[config.mk]
export PLATFORM = ihp-sg13g2
export DESIGN_NAME = data_mem_responder
export DESIGN_NICKNAME = d
export VERILOG_FILES = /design/src/rtl/data_mem_responder.sv
export SDC_FILE = /design/constraint.sdc
export NUM_CORES = 1
export LEC_CHECK = 0
export BUFFER_PORTS_ARGS = -buffer_cell sg13g2_buf_2
export CAP_MARGIN = 15
export CORE_MARGIN = 20
export CORE_UTILIZATION = 62
export DETAILED_ROUTE_END_ITERATION = 10
export GPL_TIMING_DRIVEN = 0
export PLACE_DENSITY = 0.81
export SYNTH_ARGS = -nofsm -noshare
export SYNTH_HDL_FRONTEND = slang
export SYNTH_SLANG_ARGS = --single-unit
export TNS_END_PERCENT = 10
[constraint.sdc]
create_clock -name clk -period 1.6 [get_ports clk]
set_input_delay 0.32 -clock clk [delete_from_list [all_inputs] [get_ports clk]]
set_output_delay 0.32 -clock clk [all_outputs]
set_load 0.02 [all_outputs]
[src/rtl/data_mem_responder.sv]
// -----------------------------------------------------------------------------
// data_mem_responder
// Memory-side responder for the datapath data-memory port. Accepts one
// load/store at a time on a valid/ready request channel, waits WAIT_CYCLES
// wait states, commits the access against a word-organised RAM with byte
// enables, and returns the result on a valid/ready response channel.
// Misaligned addresses and word indices >= DEPTH are flagged with rsp_err and
// never touch the RAM.
//
// Optional feature (macro DATA_MEM_RESP_FWD_EN): in RESP, req_ready follows
// rsp_ready so a new request can be accepted on the response handshake edge.
//
// Ports:
//   clk        clock, rising edge
//   rst        asynchronous active-low reset
//   req_valid  request present
//   req_ready  responder can accept a request this cycle
//   req_write  1 = store, 0 = load
//   req_addr   byte address
//   req_wdata  store data
//   req_be     byte enables, bit i covers bits [8i+7:8i]
//   rsp_valid  response present
//   rsp_ready  requester accepts the response
//   rsp_rdata  load data (0 for stores and errored accesses)
//   rsp_err    misaligned or out-of-range access
//   busy       FSM not in IDLE
//
// state  | meaning
// IDLE   | ready for a request
// WAIT   | request latched, counting down wait states
// RESP   | access committed, response presented until handshake
// -----------------------------------------------------------------------------
module data_mem_responder #(
    parameter int DATA_W      = 32,
    parameter int DEPTH       = 32,
    parameter int WAIT_CYCLES = 2
) (
    input  logic              clk,
    input  logic              rst,
    input  logic              req_valid,
    output logic              req_ready,
    input  logic              req_write,
    input  logic [31:0]       req_addr,
    input  logic [DATA_W-1:0] req_wdata,
    input  logic [3:0]        req_be,
    output logic              rsp_valid,
    input  logic              rsp_ready,
    output logic [DATA_W-1:0] rsp_rdata,
    output logic              rsp_err,
    output logic              busy
);

    localparam int AW = (DEPTH > 1) ? $clog2(DEPTH) : 1;
    localparam int CW = (WAIT_CYCLES > 1) ? $clog2(WAIT_CYCLES) : 1;
    localparam logic [CW-1:0] CNT_LOAD  = (WAIT_CYCLES > 0) ? CW'(WAIT_CYCLES - 1) : '0;
    localparam logic [29:0]   DEPTH_IDX = 30'(DEPTH);

    typedef enum logic [1:0] {
        S_IDLE,
        S_WAIT,
        S_RESP
    } state_t;

    state_t state, state_d;
    logic [CW-1:0] cnt, cnt_d;

    logic              lat_write;
    logic [31:0]       lat_addr;
    logic [DATA_W-1:0] lat_wdata;
    logic [3:0]        lat_be;

    logic accept;
    logic commit;
    logic commit_direct;
    logic rsp_clear;

    logic              c_write;
    logic [31:0]       c_addr;
    logic [DATA_W-1:0] c_wdata;
    logic [3:0]        c_be;
    logic [29:0]       c_idx;
    logic              c_err;

    logic [DATA_W-1:0] mem [DEPTH];

    assign rsp_valid = (state == S_RESP);
    assign busy      = (state != S_IDLE);

    always_comb begin
        state_d       = state;
        cnt_d         = cnt;
        req_ready     = 1'b0;
        accept        = 1'b0;
        commit        = 1'b0;
        commit_direct = 1'b0;
        rsp_clear     = 1'b0;
        case (state)
            S_IDLE: begin
                req_ready = 1'b1;
                if (req_valid) begin
                    accept = 1'b1;
                    if (WAIT_CYCLES > 0) begin
                        state_d = S_WAIT;
                        cnt_d   = CNT_LOAD;
                    end else begin
                        commit        = 1'b1;
                        commit_direct = 1'b1;
                        state_d       = S_RESP;
                    end
                end
            end
            S_WAIT: begin
                if (cnt == '0) begin
                    commit  = 1'b1;
                    state_d = S_RESP;
                end else begin
                    cnt_d = cnt - 1'b1;
                end
            end
            S_RESP: begin
`ifdef DATA_MEM_RESP_FWD_EN
                req_ready = rsp_ready;
`endif
                if (rsp_ready) begin
                    rsp_clear = 1'b1;
                    state_d   = S_IDLE;
`ifdef DATA_MEM_RESP_FWD_EN
                    if (req_valid) begin
                        accept = 1'b1;
                        if (WAIT_CYCLES > 0) begin
                            state_d = S_WAIT;
                            cnt_d   = CNT_LOAD;
                        end else begin
                            commit        = 1'b1;
                            commit_direct = 1'b1;
                            state_d       = S_RESP;
                        end
                    end
`endif
                end
            end
            default: state_d = S_IDLE;
        endcase
    end

    // With zero wait states the access commits on the accept edge, so it
    // must be taken straight from the request bus rather than the latch.
    assign c_write = commit_direct ? req_write : lat_write;
    assign c_addr  = commit_direct ? req_addr  : lat_addr;
    assign c_wdata = commit_direct ? req_wdata : lat_wdata;
    assign c_be    = commit_direct ? req_be    : lat_be;
    assign c_idx   = c_addr[31:2];
    assign c_err   = (c_addr[1:0] != 2'b00) || (c_idx >= DEPTH_IDX);

    always_ff @(posedge clk or negedge rst) begin
        if (!rst) begin
            state     <= S_IDLE;
            cnt       <= '0;
            lat_write <= 1'b0;
            lat_addr  <= '0;
            lat_wdata <= '0;
            lat_be    <= '0;
            rsp_rdata <= '0;
            rsp_err   <= 1'b0;
        end else begin
            state <= state_d;
            cnt   <= cnt_d;
            if (accept) begin
                lat_write <= req_write;
                lat_addr  <= req_addr;
                lat_wdata <= req_wdata;
                lat_be    <= req_be;
            end
            // A forwarded commit on the handshake edge replaces the clear.
            if (commit) begin
                rsp_err   <= c_err;
                rsp_rdata <= (c_err || c_write) ? '0 : mem[c_idx[AW-1:0]];
            end else if (rsp_clear) begin
                rsp_err   <= 1'b0;
                rsp_rdata <= '0;
            end
        end
    end

    // RAM is not reset; rst gates the write so an IDLE-state request seen
    // while reset is held cannot commit.
    always_ff @(posedge clk) begin
        if (rst && commit && c_write && !c_err) begin
            for (int i = 0; i < 4; i++) begin
                if (c_be[i]) begin
                    mem[c_idx[AW-1:0]][8*i +: 8] <= c_wdata[8*i +: 8];
                end
            end
        end
    end

endmodule

==> results.json, run 1 <==
{
  "r2r_start": "lat_addr[2]",
  "layout_min_cycle_time_ns": 1.968,
  "final_common_cell": "mux2_1",
  "syn2layout_area_growth_pct": 27.67,
  "cts_tree": "done",
  "dieArea_um2": 192300,
  "ant_nets": 0,
  "tap_cells": 0,
  "timing.final.crit_share_pct": 123.0,
  "fin_skew_ns": 0.01884,
  "hold_path_class": "input port to flop",
  "wirelength_um": 346000,
  "drc": 0,
  "synth_top_area_cell": "dfrbpq_1",
  "violations": "fanout limit, setup timing",
  "hold_depth": 2,
  "overflow": 0,
  "holdPathEnd": "lat_wdata[27]",
  "grt_util_all_layers_pct": 21.41,
  "first_iter_violations": 6392,
  "p_per_area_nw_per_um2": 798.2,
  "yosysWarningCount": 1,
  "numCtsBuffers": 191,
  "die_x_um": 438.5,
  "core_area_um2": 156400,
  "hpwl_um": 245800,
  "layout-drive-gt1-share_pct": 15.68,
  "antenna_found_initial": 1,
  "p_total_mw": 100.3,
  "diodes": 0,
  "root_buffer": "buf_16",
  "ys_types": 27,
  "die_h_um": 438.5,
  "synth_seq_area_share_pct": 56.17,
  "crit_arrival_ns": 2.26,
  "core.rowCount": 104,
  "synth_area_um2": 98460,
  "clockBufferDepth": 4,
  "outcome": "finished with violations",
  "clk_pin_slew_worst_paths_ns": 0.02,
  "rsz0062_at_grt": "yes",
  "vdd_ir_drop_max_mv": 23.60,
  "cts.sinks": 1129,
  "crit_fanout": 8,
  "setup_viol_count_final": 1072,
  "most-common-layout-cells": "mux2_1 (1590), dfrbpq_1 (1123), tiehi (1024), nand3_1 (577), buf_1 (372)",
  "maxSlewHeadroom_pct": 75.13,
  "wire_per_inst_um": 58.45,
  "hold_start": "req_wdata[27]",
  "cts_htree_levels": 5,
  "crit_required_ns": 1.89,
  "hold_violations": 0,
  "p_leak_nw": 3172,
  "synth_top_cell_area_share_pct": 56.17,
  "startpoint_type": "flop",
  "slew_violations": 0,
  "fin_util_pct": 80.35,
  "postSynthCellCount": 4175,
  "critPathCaptureType": "flop",
  "ys_ff_latch": 1129,
  "via_per_inst": 7.698,
  "synth.area.top_cells": "dfrbpq_1 (56%), mux2_1 (30%), nand3_1 (5.3%)",
  "initial_core_util_pct": 62.94,
  "grt_pass1_wl_um": 428500,
  "portBuffers": 108,
  "nets": 5979,
  "path_class": "flop to flop",
  "io_pins": 109,
  "drtPass1Iterations": 5,
  "grt_max_degree": 17,
  "gp_congestion": 0.6242,
  "max_freq_mhz": 508.1,
  "syn_area_per_cell_um2": 23.58,
  "fill_cells": 4962,
  "drv_fanout": 1,
  "max_cap_viol_count": 0,
  "grt_pass1_vias": 41734,
  "rrSetupSlack_ns": -0.37,
  "startpoint": "lat_addr[2]",
  "reg2reg_depth": 8,
  "insertion_delay_ns": 0.43,
  "routed-via-count": 45572,
  "r2r_end": "mem[3][4]",
  "tightest_slew_ns": 0.6235,
  "worst_slack_ns": -0.3683
}
Yosys cell counts, drive strengths merged:
cell type,n
nand2b,7
nand2,106
a21oi,4
nor2,24
nor3,15
and2,2
o21ai,34
or2,2
nor4,40
dfrbpq,1129
mux2,1605
nor2b,4
inv,3
a21o,1
and4,1
buf,490
tiehi,1
nand3,577
nand4,129
a22oi,1
power by group:
part	internal (mW)	switching, mW
Clock	18.7	9.45
Combinational	12.0	20.4
Sequential	39.5	0.241
layout make-up:
type                            count  area (um2)  area share [%]
Multi-Input combinational cell   2552       38380           30.53
Tie cell                         1024        7432           5.912
Buffer                            482        7265           5.780
Clock buffer                      206        9344           7.434
Clock inverter                      1       5.443        0.004330
Sequential cell                  1129       55320           44.01
Inverter                            3       16.33         0.01299
Timing Repair Buffer              523        7936           6.314
cell families after synthesis:
family / after synthesis / synth area share [%]
DFF: 1129 / 56.17
AOI/OAI and AO/OA: 40 / 0.3741
other: 1 / 0.007371
and+or+nand+nor: 907 / 8.497
muxes: 1605 / 29.58
buffers and inverters: 493 / 5.370
per-layer routing:
metal | part of all wire (%) | track usage [%] | wire (um) | vias to the layer above
Metal1 | - | - | - | 18398
Metal5 | 5.4 | 2.939 | 18800 | -
Metal3 | 40 | 33.18 | 136900 | 4844
Metal2 | 38 | 43.46 | 131500 | 21003
Metal4 | 17 | 7.403 | 58800 | 1327
sequential cells by signal, indices dropped and copies added, names as in the netlist, 2 cells and up:
register and count:
mem 1024, lat_addr 32, lat_wdata 32, rsp_rdata 32, lat_be 4, state 2
worst max path at each step:
stage                       endpoint  slack (ns)  depth (start not counted)
after global routing      mem[27][8]       -0.35                         12
after global placement    mem[7][20]       -1.47                          9
final                      mem[3][4]       -0.37                          8
after floorplan           mem[13][0]        0.21                          9
after CTS                 mem[8][21]       -0.20                         12
after detailed placement  mem[8][21]       -2.30                         17
critical path, stage by stage, from the launching register on:
cell,delay [ns]
dfrbpq_1,0.18
buf_8,0.09
buf_8,0.09
nor2b_2,0.16
nand2_1,0.18
nor2_1,0.53
nand3_1,0.28
buf_8,0.17
mux2_1,0.15
metrics by stage:
step | cells | setup TNS [ns] | instance area (um2) | hold WS [ns] | setup slack [ns]
4_1_cts | 5848 | -102.14 | 122500 | 0.01660 | -0.2015
5_1_grt | 5920 | -215.43 | 125700 | -0.01515 | -0.3509
3_5_place_dp | 5615 | -1851.00 | 109100 | 0.2747 | -2.303
3_3_place_gp | 5306 | -1407.64 | 106900 | 0.2715 | -1.475
2_1_floorplan | 5198 | 0 | 105900 | 0.2806 | 0.2126
6_report | 5920 | -188.86 | 125700 | 0.08714 | -0.3683
what timing repair did:
item                                   4_1_cts  5_1_grt
pin swaps                                   59       52
endpoints found under the hold margin        0        0
setup buffers                               29       78
hold buffers                                 0        0
gates resized for setup                    632      279
setup endpoints to repair                 1111     1082
Note: power is estimated with default switching activity, not from simulation.
==> run 2: changes to the inputs <==
CORE_MARGIN = 18   (was 20)
==> run 2 against run 1 <==
Compared with the run above:
- the flow still finishes with violations (fanout limit, setup timing)
- sequential share of layout area is 0.49 points higher
- final cell count is 0.54% lower
- setup slack gained 0.016 ns
- critical endpoint is now mem[14][11]
==> results.json, run 2 (synthesized netlist as in run 1, its figures left out) <==
{
  "outcome": "finished with violations",
  "violations": "fanout limit, setup timing",
  "finalInstanceArea_um2": 124300,
  "p_leak_nw": 3299,
  "startpoint_type": "input port",
  "slowest_delay_ns": 0.26,
  "grt_pass1_wl_um": 421100,
  "core_area_um2": 157900,
  "critPathBufInv": 10,
  "crit_top_cell": "buf_16",
  "maxSlewHeadroom_pct": 79.30,
  "portBuffers": 108,
  "grt_pass1_vias": 41520,
  "insertion_delay_ns": 0.42,
  "cts.sinks": 1129,
  "wirelength_um": 329000,
  "clockBufferDepth": 4,
  "critPathCaptureType": "flop",
  "tightest_slew_ns": 0.5192,
  "final_common_cell": "mux2_1",
  "setup_viol_count_final": 1072,
  "cts_tree": "done",
  "nets": 5947,
  "rrSetupSlack_ns": -0.33,
  "clk_pin_slew_worst_paths_ns": 0.02,
  "initial_core_util_pct": 62.34,
  "drtPass1Iterations": 7,
  "slowest_stage": "nand3_1",
  "fill_cells": 5246,
  "max_cap_viol_count": 0,
  "setup-tns-final_ns": -215.29,
  "die_h_um": 434.5,
  "p_per_area_nw_per_um2": 784.9,
  "tap_cells": 0,
  "slew_violations": 0,
  "fin_skew_ns": 0.01937,
  "syn2layout_area_growth_pct": 26.27,
  "crit_arrival_ns": 2.24,
  "final_cells": 5888,
  "cts_htree_levels": 5,
  "wire_per_inst_um": 55.88,
  "reg2reg_depth": 9,
  "layout_min_cycle_time_ns": 1.952,
  "grt_max_degree": 17,
  "hold_path_class": "input port to flop",
  "worst_slack_ns": -0.3522,
  "vdd_ir_drop_max_mv": 37.06,
  "io_pins": 109,
  "most-common-layout-cells": "mux2_1 (1594), dfrbpq_1 (1122), tiehi (1024), nand3_1 (577), buf_1 (353)",
  "timing.final.crit_share_pct": 122.0,
  "layout-drive-gt1-share_pct": 15.32,
  "max_freq_mhz": 512.2,
  "rsz0062_at_grt": "yes",
  "crit_fanout": 8,
  "hold_violations": 0,
  "crit_path_cell_trace": "buf_4 -> buf_16 -> buf_4 -> buf_2 -> buf_4 -> nand2_1 -> nor4_2 -> buf_8 -> buf_16 -> buf_16 -> buf_16 -> nand3_1 -> buf_8 -> mux2_1",
  "gp_congestion": 0.6496,
  "via_per_inst": 7.465,
  "cp.depth": 14,
  "critPathTopFamily": "buffers and inverters",
  "first_iter_violations": 5603,
  "core.rowCount": 105,
  "ant_nets": 0,
  "diodes": 0,
  "largest_reg_flops": 1024,
  "fin_hold_ws_ns": 0.09073,
  "die_x_um": 434.5,
  "routed-via-count": 43953,
  "path_class": "input port to flop",
  "fin_util_pct": 78.72,
  "overflow": 0,
  "drv_fanout": 1,
  "drc": 0,
  "hold_depth": 2,
  "crit_required_ns": 1.89,
  "antenna_found_initial": 0,
  "root_buffer": "buf_16",
  "grt_util_all_layers_pct": 21.31,
  "dp_cells": 5614,
  "hpwl_um": 243600,
  "dieArea_um2": 188800,
  "numCtsBuffers": 191,
  "placed_area_um2": 109100
}
run 2: path summary, 6_finish.rpt:
kind	to	start
setup / recovery	mem[14][11]	rst
hold / removal	lat_addr[30]	req_addr[30]
setup reg to reg	rsp_rdata[26]	lat_addr[5]
hold reg to reg	rsp_rdata[22]	rsp_rdata[22]
max in group asynchronous	lat_addr[10]	rst
min in group asynchronous	rsp_rdata[8]	rst
run 2: cell type report:
cell class / count / area (um2) / share of cell area (%)
Inverter: 3 / 16.33 / 0.01313
Clock inverter: 1 / 5.443 / 0.004378
Timing Repair Buffer: 493 / 7339 / 5.903
Multi-Input combinational cell: 2552 / 38340 / 30.84
Sequential cell: 1129 / 55320 / 44.50
Clock buffer: 206 / 9344 / 7.516
Buffer: 480 / 6528 / 5.251
Tie cell: 1024 / 7432 / 5.978
run 2: where the power goes:
part	total, mW	switching (mW)	internal (mW)
Clock	28.0	9.25	18.7
Combinational	29.8	19.6	10.2
Sequential	39.8	0.310	39.5
Total	97.6	29.1	68.5
run 2: layer usage:
layer	wire length (um)	GRT usage [%]
Metal5	16210	2.513
Metal4	51310	7.666
Metal3	135200	33.36
Metal2	126200	43.09
run 2: what timing repair did:
item | 4_1_cts | 5_1_grt
endpoints found under the hold margin | 0 | 6
setup endpoints to repair | 1097 | 1093
setup buffers | 33 | 38
pin swaps | 49 | 21
gates resized for setup | 619 | 144
hold buffers | 0 | 6
cloned | 0 | 0
run 2: metrics by stage:
| stage | setup slack, ns | power [mW] |
|---|---|---|
| floorplan | 0.2126 | 49.86 |
| global placement | -1.559 | 59.41 |
| CTS | -0.2415 | 94.16 |
| global route | -0.3836 | 97.66 |
| finish | -0.3522 | 97.59 |
| detailed placement | -1.912 | 63.04 |
